`src/rtl/oam_dma.sv`:
```
// Sprite DMA engine behind $4014: copies one CPU page into OAMDATA.
// Owns the shared CPU bus and stalls the CPU core for the whole transfer.
module oam_dma #(
    parameter logic [15:0] OAMDATA_ADDR = 16'h2004,
    parameter int          NBYTES       = 256
) (
    input  logic        clk,
    input  logic        reset,
    input  logic        tick,
    input  logic        wr4014,
    input  logic [7:0]  cpuwdata,
    output logic        halt,
    output logic [15:0] dmaaddr,
    output logic [7:0]  dmawdata,
    output logic        dmawr,
    output logic        dmareq,
    input  logic        dmaack,
    input  logic [7:0]  dmardata,
    output logic        busy
);

    localparam logic [2:0] IDLE  = 3'd0;
    localparam logic [2:0] DUMMY = 3'd1;
    localparam logic [2:0] ALIGN = 3'd2;
    localparam logic [2:0] RD    = 3'd3;
    localparam logic [2:0] WR    = 3'd4;

    localparam logic [7:0] LAST = 8'(NBYTES - 1);

    logic [2:0] state;
    logic [7:0] page;
    logic [7:0] count;
    logic [7:0] byte_q;
    logic       odd;
    logic       done;
    logic       ack;
    logic       complete;

    // Acks are only meaningful while a request is outstanding.
    assign ack      = dmareq & dmaack;
    assign complete = done | ack;
    assign busy     = (state != IDLE);
    assign halt     = busy;

    always_ff @(posedge clk) begin
        if (reset) begin
            state    <= IDLE;
            page     <= 8'h00;
            count    <= 8'h00;
            byte_q   <= 8'h00;
            odd      <= 1'b0;
            done     <= 1'b0;
            dmareq   <= 1'b0;
            dmawr    <= 1'b0;
            dmaaddr  <= 16'h0000;
            dmawdata <= 8'h00;
        end else begin
            if (ack) begin
                dmareq <= 1'b0;
                done   <= 1'b1;
                if (!dmawr) byte_q <= dmardata;
            end
            if (tick) begin
                odd <= ~odd;
                case (state)
                    IDLE: begin
                        if (wr4014) begin
                            page  <= cpuwdata;
                            count <= 8'h00;
                            state <= DUMMY;
                        end
                    end
                    DUMMY: begin
                        if (odd) begin
                            state <= ALIGN;
                        end else begin
                            state   <= RD;
                            dmaaddr <= {page, count};
                            dmawr   <= 1'b0;
                            dmareq  <= 1'b1;
                            done    <= 1'b0;
                        end
                    end
                    ALIGN: begin
                        state   <= RD;
                        dmaaddr <= {page, count};
                        dmawr   <= 1'b0;
                        dmareq  <= 1'b1;
                        done    <= 1'b0;
                    end
                    RD: begin
                        if (complete) begin
                            state    <= WR;
                            dmaaddr  <= OAMDATA_ADDR;
                            dmawdata <= ack ? dmardata : byte_q;
                            dmawr    <= 1'b1;
                            dmareq   <= 1'b1;
                            done     <= 1'b0;
                        end
                    end
                    WR: begin
                        if (complete) begin
                            count <= count + 8'd1;
                            done  <= 1'b0;
                            if (count == LAST) begin
                                state  <= IDLE;
                                dmareq <= 1'b0;
                            end else begin
                                state   <= RD;
                                dmaaddr <= {page, count + 8'd1};
                                dmawr   <= 1'b0;
                                dmareq  <= 1'b1;
                            end
                        end
                    end
                    default: state <= IDLE;
                endcase
            end
        end
    end

endmodule

```
`config.mk`:
```
export PLATFORM = asap7
export DESIGN_NAME = oam_dma
export DESIGN_NICKNAME = d
export VERILOG_FILES = /design/src/rtl/oam_dma.sv
export SDC_FILE = /design/constraint.sdc
export NUM_CORES = 1
export LEC_CHECK = 0
export BUFFER_PORTS_ARGS = -buffer_cell BUFx2_ASAP7_75t_R
export CAP_MARGIN = 20
export CORE_MARGIN = 1
export CORE_UTILIZATION = 39
export CORNER = TC
export DETAILED_ROUTE_END_ITERATION = 12
export SLEW_MARGIN = 20
export SYNTH_ARGS = -nofsm -noshare
export SYNTH_HDL_FRONTEND = slang
export SYNTH_SLANG_ARGS = --single-unit
export TNS_END_PERCENT = 30
```
`constraint.sdc`:
```
# times in ps, capacitances in fF
create_clock -name clk -period 460 [get_ports clk]
set_input_delay 69 -clock clk [delete_from_list [all_inputs] [get_ports clk]]
set_output_delay 69 -clock clk [all_outputs]
set_load 1 [all_outputs]
```
==> flow_summary.toml, run 1 <==
[yosys]
synthCells = 339
yosysSeqAreaShare = 0.3612
yosysWarnings = 1
ys_types = 34
ys_seq_elements = 55
syn-mean-instance-area_um2 = 0.1310
synth_area_um2 = 44.40
syn_nets = 360

[drt]
wl_m2_um = 344
drt-pass1-iter-count = 3
drt-total-wl_um = 826
dr_total_vias = 3073
ant_nets = 0
wl_m3_um = 395
dr.first_iter.drc_count = 81
wl_per_cell_um = 1.840
drc = 0
vias_per_cell = 6.844
wl_m4_um = 57

[cts]
cts_max_path_buffers = 2
cts_buffers = 5
cts_setup_buffers = 0
hold_buffers = 0
cts_repair_resize_count = 0
clock_latency_ps = 60
cts.sinks = 55
cts_tree = "done"
clk_pin_slew_worst_paths_ps = 31
cts-root-buf = "BUFx4"
h-tree-depth = 2

[sta]
rsz0062_at_grt = "false"
finalSetupViolations = 0
worstMarginPinSlew_ps = 160.3
final.min_clock_period_ps = 377.8
fmax_mhz = 2647
slew_violations = 0
slew-limit-headroom = 0.4990
fin_tns_setup_ps = 0
hold_violations = 0
skew_ps = 4.360
fin_crit_sh = 0.8212

[floorplanning]
chipHeight_um = 12.67
dieArea_um2 = 160.5
placeableCoreArea_um2 = 112.0
die_w_um = 12.67
rows = 39
io_pins = 49
start_util = 0.3963

[global_routing]
globalRouteTotalUtil = 0.06385
grt_pass1_vias = 2912
grt_overflow = 0
grt_pass1_wl_um = 1351
grt_start_max_net_pins = 35

[outcome]
outcome = "completed"

[worst_setup_path]
worst-setup-path-type = "reg -> reg"
start_kind = "register"
cpPeakStageDelay_ps = 80
r2r_end = "dmaaddr[13]"
required_ps = 517
r2r_cells = 5
crit_arrival_ps = 435
cp_max_fo = 16
critPathCaptureType = "register"
r2r_slack_ps = 82
rr_startpoint = "count[0]"
path_cells = "OR4x1, OR4x2, NOR2x2, NOR3x2, OA211x2"
cp_slowest_cell = "DFFHQNx1"

[power_and_ir_drop]
power_density_nw_per_um2 = 6978
ir_drop_mv = 3.202
p_leak_nw = 44.27
p_total_mw = 0.3405

[final_layout]
drive_gt1_frac = 0.3801
fin_util = 0.4356
syn_to_final_growth_pct = 9.918
fillers = 612
n_antenna_cell = 0
fin_area_um2 = 48.80
final_nets = 391

[min_path]
worstHoldEndpoint = "page[6]"
hold_start = "cpuwdata[6]"
min_path_cells = 2
worstHoldPathType = "in -> reg"

[flow_run]
maxCapViolations = 0

[placement]
gp_congestion = 0.5232
dpl_cell_area_um2 = 47.57
port_buffers = 48
dp_hpwl_um = 589.4
[worst max-delay path: cells and delay by family (launching register included)]
family / cells / cell delay (ps)
compound gates: 1 / 53
simple gates: 4 / 232
flops: 1 / 80
[synth_stat cells]
master | count | area share
NAND2x1 | 33 | 0.065
BUFx8 | 4 | 0.016
OAI21x1 | 15 | 0.039
AO32x1 | 4 | 0.011
BUFx6f | 4 | 0.013
BUFx12f | 1 | 0.0059
AO21x2 | 1 | 0.0023
OR4x2 | 2 | 0.0053
OR4x1 | 9 | 0.021
DFFHQNx1 | 55 | 0.36
BUFx2 | 18 | 0.030
NOR3x2 | 1 | 0.0066
OA211x2 | 31 | 0.081
NOR2x1 | 8 | 0.016
AND4x2 | 1 | 0.0026
OR5x2 | 2 | 0.0059
AND4x1 | 2 | 0.0046
AOI21x1 | 4 | 0.011
AND2x4 | 1 | 0.0033
XNOR2x2 | 2 | 0.0072
OA31x2 | 5 | 0.025
AND2x2 | 11 | 0.022
OR2x4 | 1 | 0.0026
AO21x1 | 10 | 0.020
NOR2x2 | 1 | 0.0033
OA21x2 | 13 | 0.030
NOR3x1 | 1 | 0.0036
NAND3x1 | 1 | 0.0036
OR3x1 | 20 | 0.039
AND3x1 | 10 | 0.020
AO22x1 | 2 | 0.0059
INVx1 | 41 | 0.040
AOI211x1 | 15 | 0.059
OR2x2 | 10 | 0.020
[final cells by class]
type / instances / area (µm²) / share of cell area
multi-input cells: 216 / 23.71 / 0.4858
inverters: 41 / 1.793 / 0.03675
well taps: 78 / 2.274 / 0.04661
flip-flops and latches: 55 / 16.04 / 0.3287
repair buffers: 51 / 3.762 / 0.07708
clock buffers: 8 / 1.225 / 0.02510
[layer usage]
layer,track usage,vias up,share of wire
M5,0.02003,0,0.034
M1,-,1237,-
M2,0.1487,1654,0.42
M3,0.1238,143,0.48
M7,0,-,0
M6,0,0,0
M4,0.01988,39,0.069
[logic make-up after synthesis]
kind of cell	Yosys count	synth area share
xor+xnor	2	0.007225
flops	55	0.3612
simple gates	114	0.2433
buf+inv	68	0.1048
compound gates	100	0.2834
[per-stage QoR]
stage,hold slack (ps),worst slack [ps],std cells
2_1_floorplan,56.24,154.8,339
3_3_place_gp,58.04,99.87,441
3_5_place_dp,57.99,92.71,441
4_1_cts,35.97,87.45,449
5_1_grt,32.99,76.44,449
6_report,36.39,82.24,449
[worst max-delay path by stage]
stage	start	end	slack, ps	cells after the start
after floorplan	count[2]	dmaaddr[2]	155	7
after global placement	count[0]	dmaaddr[3]	100	5
after detailed placement	count[0]	dmaaddr[13]	93	5
after CTS	count[0]	dmaaddr[13]	87	5
after global routing	count[0]	dmaaddr[13]	76	5
final	count[0]	dmaaddr[13]	82	5
[cell usage in the layout (no fill, tap or decap), types with 5 or more instances in the layout]
| master | netlist | layout |
|---|---|---|
| AND2x2 | 11 | 11 |
| OR3x1 | 20 | 20 |
| OR2x2 | 10 | 10 |
| OA31x2 | 5 | 5 |
| NAND2x1 | 33 | 33 |
| AO21x1 | 10 | 10 |
| INVx1 | 41 | 41 |
| BUFx2 | 18 | 49 |
| DFFHQNx1 | 55 | 55 |
| OA21x2 | 13 | 13 |
| AOI211x1 | 15 | 15 |
| OAI21x1 | 15 | 15 |
| OA211x2 | 31 | 31 |
| AND3x1 | 10 | 10 |
| NOR2x1 | 8 | 8 |
| OR4x1 | 9 | 9 |
| BUFx4 | 0 | 5 |
[flip-flops by register name (all words and copies together), names as in the netlist]
name	count
count	8
page	8
odd	1
dmareq	1
dmawr	1
byte_q	8
done	1
dmaaddr	16
state	3
dmawdata	8
[power by group]
group | leakage, nW | switching [mW] | internal, mW
logic | 30.4 | 0.0427 | 0.0357
registers | 12.2 | 0.00774 | 0.156
clock network | 1.69 | 0.0457 | 0.0526
total | 44.3 | 0.0961 | 0.244
(Power assumes the default switching activity.)
==> inputs of run 2 (changes only) <==
- ABC_AREA: unset -> 1
- clock period: 460 -> 315 ps (I/O delays scaled with it)
==> run 2 against run 1 <==
  * Non-clock buffer count rose by 12
  * Critical path type unchanged
  * Synthesized cell count rose by 9.7%
  * Die area rose by 1.6%
  * Critical endpoint is now dmaaddr[3]
  * Routed wire length decreased by 7.7%
  * Clock skew decreased by 0.49 ps
  * First-iteration DRC count down 62%
  * Clock power increased by 45%
  * Combinational power grew 37%
  * Area after synthesis is 1.9% higher
  * Cell area is 5.7% higher
  * Sequential share of layout area decreased by 1.8 points
==> flow_summary.toml, run 2 <==
[power_and_ir_drop]
ir_drop_mv = 3.916
power.switching_mw = 0.1414
p_total_mw = 0.4859
pwr-share-clk = 0.293
p_seq_frac = 0.486
power_frac_comb = 0.221
internal_power_mw = 0.3444
sw_frac_of_total = 0.2911
p_leak_nw = 46.75
power_density_nw_per_um2 = 9422

[placement]
dp_cells = 491
place_ws_ps = 7.913
port_buffers = 48
gp_congestion = 0.5582
dpl_cell_area_um2 = 50.02
dp_hpwl_um = 577.7

[sta]
rsz0062_at_grt = "false"
fmax_mhz = 3314
fin_tns_setup_ps = 0
finalSetupViolations = 0
layout_setup_ws_ps = 13.24
final.min_clock_period_ps = 301.8
hold_violations = 0
fin_crit_sh = 0.9580
slew-limit-headroom = 0.5812
worstMarginPinSlew_ps = 134.0
skew_ps = 3.869
slew_violations = 0
hold_ws_ps = 6.513

[cts]
cts.sinks = 55
cts-root-buf = "BUFx4"
cts_buffers = 5
clock_latency_ps = 59
clk_pin_slew_worst_paths_ps = 30
cts_tree = "done"
cts_max_path_buffers = 2
h-tree-depth = 2
hold_buffers = 0

[drt]
ant_nets = 0
drc = 0
drt-total-wl_um = 762
drt-pass1-iter-count = 3
wl_m2_um = 312
wl_m4_um = 39
wl_per_cell_um = 1.521
dr_total_vias = 3026
wl_m3_um = 379
vias_per_cell = 6.040
dr.first_iter.drc_count = 31

[global_routing]
grt_start_max_net_pins = 31
globalRouteTotalUtil = 0.06035
grt_overflow = 0
grt_pass1_vias = 3011
grt_pass1_wl_um = 1301

[floorplanning]
rows = 39
dieArea_um2 = 163.1
placeableCoreArea_um2 = 113.2
start_util = 0.3999
die_w_um = 12.77
io_pins = 49
chipHeight_um = 12.77

[yosys]
post-synth-top-count-cell = "INVx1"
synth_area_um2 = 45.26
synth_area_leaders = "DFFHQNx1, OAI21x1, NAND2x1"
ys_seq_elements = 55
synthCells = 372
yosysWarnings = 1
synthTopCellsByCount = "INVx1, DFFHQNx1, NAND2x1"
ys_types = 27
syn-mean-instance-area_um2 = 0.1217
synthFlopType = "DFFHQNx1"
yosysTopAreaCell = "DFFHQNx1"
synth_top_area_share = 0.3544
async_reset_ff_frac = 0
syn_nets = 393
yosysSeqAreaShare = 0.3544

[worst_setup_path]
worst-setup-path-type = "reg -> reg"
cpPeakStageDelay_ps = 79
start_kind = "register"
required_ps = 360
r2r_cells = 8
cp_slowest_cell = "DFFHQNx1"
path_cells = "NAND2x2, NOR2x2, BUFx3, NOR2x1, INVx1, OAI22x1, NAND2x1, AOI21x1"
cp_max_fo = 8
critPathCaptureType = "register"
crit_arrival_ps = 347

[final_layout]
fin_util = 0.4557
fin_cells = 501
most-common-layout-cells = "INVx1, DFFHQNx1, NAND2x1, BUFx2, OAI21x1"
drive_gt1_frac = 0.2837
top_register = "dmaaddr"
final_nets = 443
fin_area_um2 = 51.57
final_common_cell = "INVx1"
n_antenna_cell = 0
largest_reg_flops = 16
fillers = 631
syn_to_final_growth_pct = 13.95

[min_path]
worstHoldPathType = "in -> reg"
min_path_cells = 2

[flow_run]
maxCapViolations = 0

[outcome]
outcome = "completed"
## run 2: what timing repair did
item | CTS | global route
gates resized for setup | 0 | 2
endpoints found under the hold margin | 0 | 0
setup buffers | 0 | 2
endpoints found under the setup margin | 0 | 15
## run 2: worst max-delay path, delay by kind of cell, from the launching register on
| kind | cells | cell delay [ps] |
|---|---|---|
| AOI/OAI and AO/OA | 2 | 32 |
| and+or+nand+nor | 4 | 109 |
| buffers and inverters | 2 | 65 |
| DFF | 1 | 79 |
## run 2: cells by family (layout without fill, tap and decap cells)
kind of cell,count (synthesis),count (layout),share of synthesized area
compound gates,121,121,0.3015
simple gates,108,108,0.2294
buf+inv,88,139,0.1147
flops,55,55,0.3544
## run 2: power groups by stage
stage               registers, mW  logic (mW)  clock network [mW]
floorplan                   0.245      0.0923                   0
global placement            0.245       0.105                   0
detailed placement          0.245       0.106                   0
CTS                         0.236       0.106               0.145
global route                0.237       0.114               0.151
finish                      0.236       0.107               0.143
## run 2: path summary, 6_finish.rpt
path,start,end,slack [ps]
worst max-delay path,state[0],dmaaddr[3],13
worst min-delay path,cpuwdata[3],page[3],7
worst max register to register,state[0],dmaaddr[3],13
worst min register to register,page[1],page[1],54
## run 2: layout make-up
cell class | count | area, µm² | share of cell area
multi-input cells | 229 | 24.09 | 0.4671
flip-flops and latches | 55 | 16.04 | 0.3110
repair buffers | 63 | 4.899 | 0.09500
inverters | 68 | 3.047 | 0.05909
well taps | 78 | 2.274 | 0.04411
clock buffers | 8 | 1.225 | 0.02375
## run 2: routing by layer
layer | part of all wire | global-route usage
M4 | 0.051 | 0.01992
M2 | 0.41 | 0.1271
M5 | 0.038 | 0.01856
M7 | 0 | 0
M6 | 0 | 0
M3 | 0.50 | 0.1277
==> inputs of run 3 (changes only) <==
- CAP_MARGIN: 20 -> 30
- CORE_UTILIZATION: 39 -> 34
- SLEW_MARGIN: 20 -> unset
==> run 3 against run 2 <==
  * Sequential share of layout area about the same
  * Core utilization decreased by 6.0 points
  * Critical path depth decreased by 4
  * Register-to-register slack improved by 4 ps
  * Count of clock-buffer cells in the layout decreased by 2
  * Routed wire length increased by 0.79%
  * Hold slack got worse by 2.6 ps
  * Non-clock buffer count decreased by 1
  * Flip-flop and latch count unchanged
  * Via count decreased by 2.3%
  * Highest routed layer unchanged
==> flow_summary.toml, run 3 (same netlist as run 2, synthesis figures left out) <==
[flow_run]
maxCapViolations = 0

[drt]
drt-total-wl_um = 768
drt-pass1-iter-count = 3
ant_nets = 0
drc = 0
dr_total_vias = 2955
dr.first_iter.drc_count = 60
vias_per_cell = 5.840
wl_per_cell_um = 1.518

[worst_setup_path]
rr_startpoint = "state[0]"
critPathCaptureType = "primary output"
r2r_slack_ps = 17
cp_max_fo = 5
r2r_end = "dmaaddr[3]"
path_delay_family = "flip-flops"
cp_num_buf_inv = 2
r2r_cells = 8
cp_slowest_cell = "DFFHQNx1"
required_ps = 268
path_cells = "NAND2x2, NOR2x1, INVx1, BUFx2"
start_kind = "register"
crit_arrival_ps = 255
cpPeakStageDelay_ps = 80
worst-setup-path-type = "reg -> out"

[sta]
slew_violations = 0
finalSetupViolations = 0
rsz0062_at_grt = "false"
final.min_clock_period_ps = 302.2
fin_tns_setup_ps = 0
skew_ps = 5.030
slew-limit-headroom = 0.5902
hold_ws_ps = 3.950
fmax_mhz = 3310
hold_violations = 0
worstMarginPinSlew_ps = 131.1
fin_crit_sh = 0.9592

[power_and_ir_drop]
power_density_nw_per_um2 = 8832
ir_drop_mv = 2.592
p_leak_nw = 46.13

[placement]
gp_congestion = 0.5269
dp_hpwl_um = 577.7
port_buffers = 48
dpl_cell_area_um2 = 50.08
dp_cells = 495

[final_layout]
largest_reg_flops = 16
fillers = 658
final_nets = 442
fin_util = 0.3955
most-common-layout-cells = "INVx1, DFFHQNx1, NAND2x1, BUFx2, OAI21x1"
drive_gt1_frac = 0.2820
n_antenna_cell = 0
syn_to_final_growth_pct = 13.98
final_common_cell = "INVx1"
top_register = "dmaaddr"
fin_area_um2 = 51.58
fin_cells = 506

[cts]
cts_buffers = 5
cts_max_path_buffers = 2
cts-root-buf = "BUFx4"
clk_pin_slew_worst_paths_ps = 32
cts_tree = "done"
h-tree-depth = 2
clock_latency_ps = 61
cts.sinks = 55

[global_routing]
grt_overflow = 0
grt_start_max_net_pins = 31
grt_pass1_wl_um = 1337
globalRouteTotalUtil = 0.05565
grt_pass1_vias = 2989

[floorplanning]
rows = 42
start_util = 0.3470
dieArea_um2 = 183.3
placeableCoreArea_um2 = 130.4
io_pins = 49
die_w_um = 13.54
chipHeight_um = 13.54

[outcome]
outcome = "completed"

[min_path]
min_path_cells = 3
worstHoldPathType = "in -> reg"
worstHoldEndpoint = "page[1]"
hold_start = "cpuwdata[1]"
==> run 3: power by group <==
part	switching [mW]	internal [mW]	leakage [nW]	total, mW
clock	0.0727	0.0400	1.04	0.113
combinational	0.0640	0.0426	32.9	0.107
sequential	0.0116	0.225	12.2	0.236
total	0.148	0.307	46.1	0.456
==> run 3: final cells by class <==
class,count,area [µm²],area share
clock buffers,6,0.6269,0.01215
clock inverters,2,0.4520,0.008762
inverters,68,3.047,0.05907
multi-input cells,229,24.09,0.4669
flip-flops and latches,55,16.04,0.3109
well taps,84,2.449,0.04748
repair buffers,62,4.884,0.09469
==> run 3: how the worst max path moves through the flow <==
stage                  start    endpoint  slack [ps]  cells after the start
finish              state[0]        busy          13                      4
floorplan           state[0]  dmaaddr[3]          28                      8
global route        state[0]        halt           2                      4
detailed placement  state[1]  dmaaddr[5]           3                      7
CTS                 state[0]        busy          13                      4
global placement    state[1]  dmaaddr[3]          10                      7
==> run 3: repair_timing <==
| item | 4_1_cts | 5_1_grt |
|---|---|---|
| hold buffers | 0 | 1 |
| hold endpoints to repair | 0 | 1 |
| setup buffers | 2 | 0 |
| endpoints found under the setup margin | 6 | 11 |
| pin swaps | 1 | 0 |
| cloned | 0 | 0 |
| resized for setup | 0 | 1 |
==> run 3: worst reg2reg max path, stage delays in order, from the launching register on <==
cell,delay [ps]
DFFHQNx1,80
NAND2x2,34
NOR2x2,27
BUFx3,35
NOR2x1,34
INVx1,30
OAI22x1,19
NAND2x1,13
AOI21x1,12
==> run 3: stage by stage <==
stage	worst slack (ps)	total power [mW]
after global placement	9.673	0.3498
after global routing	1.857	0.4723
after detailed placement	2.534	0.3506
after CTS	12.59	0.4596
after floorplan	28.28	0.3369
final	12.84	0.4556
==> run 3: metal layers <==
layer	track usage	routed length (µm)	vias up
M7	0	0	-
M6	0	0	0
M5	0.02031	36	0
M4	0.01214	35	38
M3	0.1127	377	98
M2	0.1258	318	1540
M1	-	-	1279
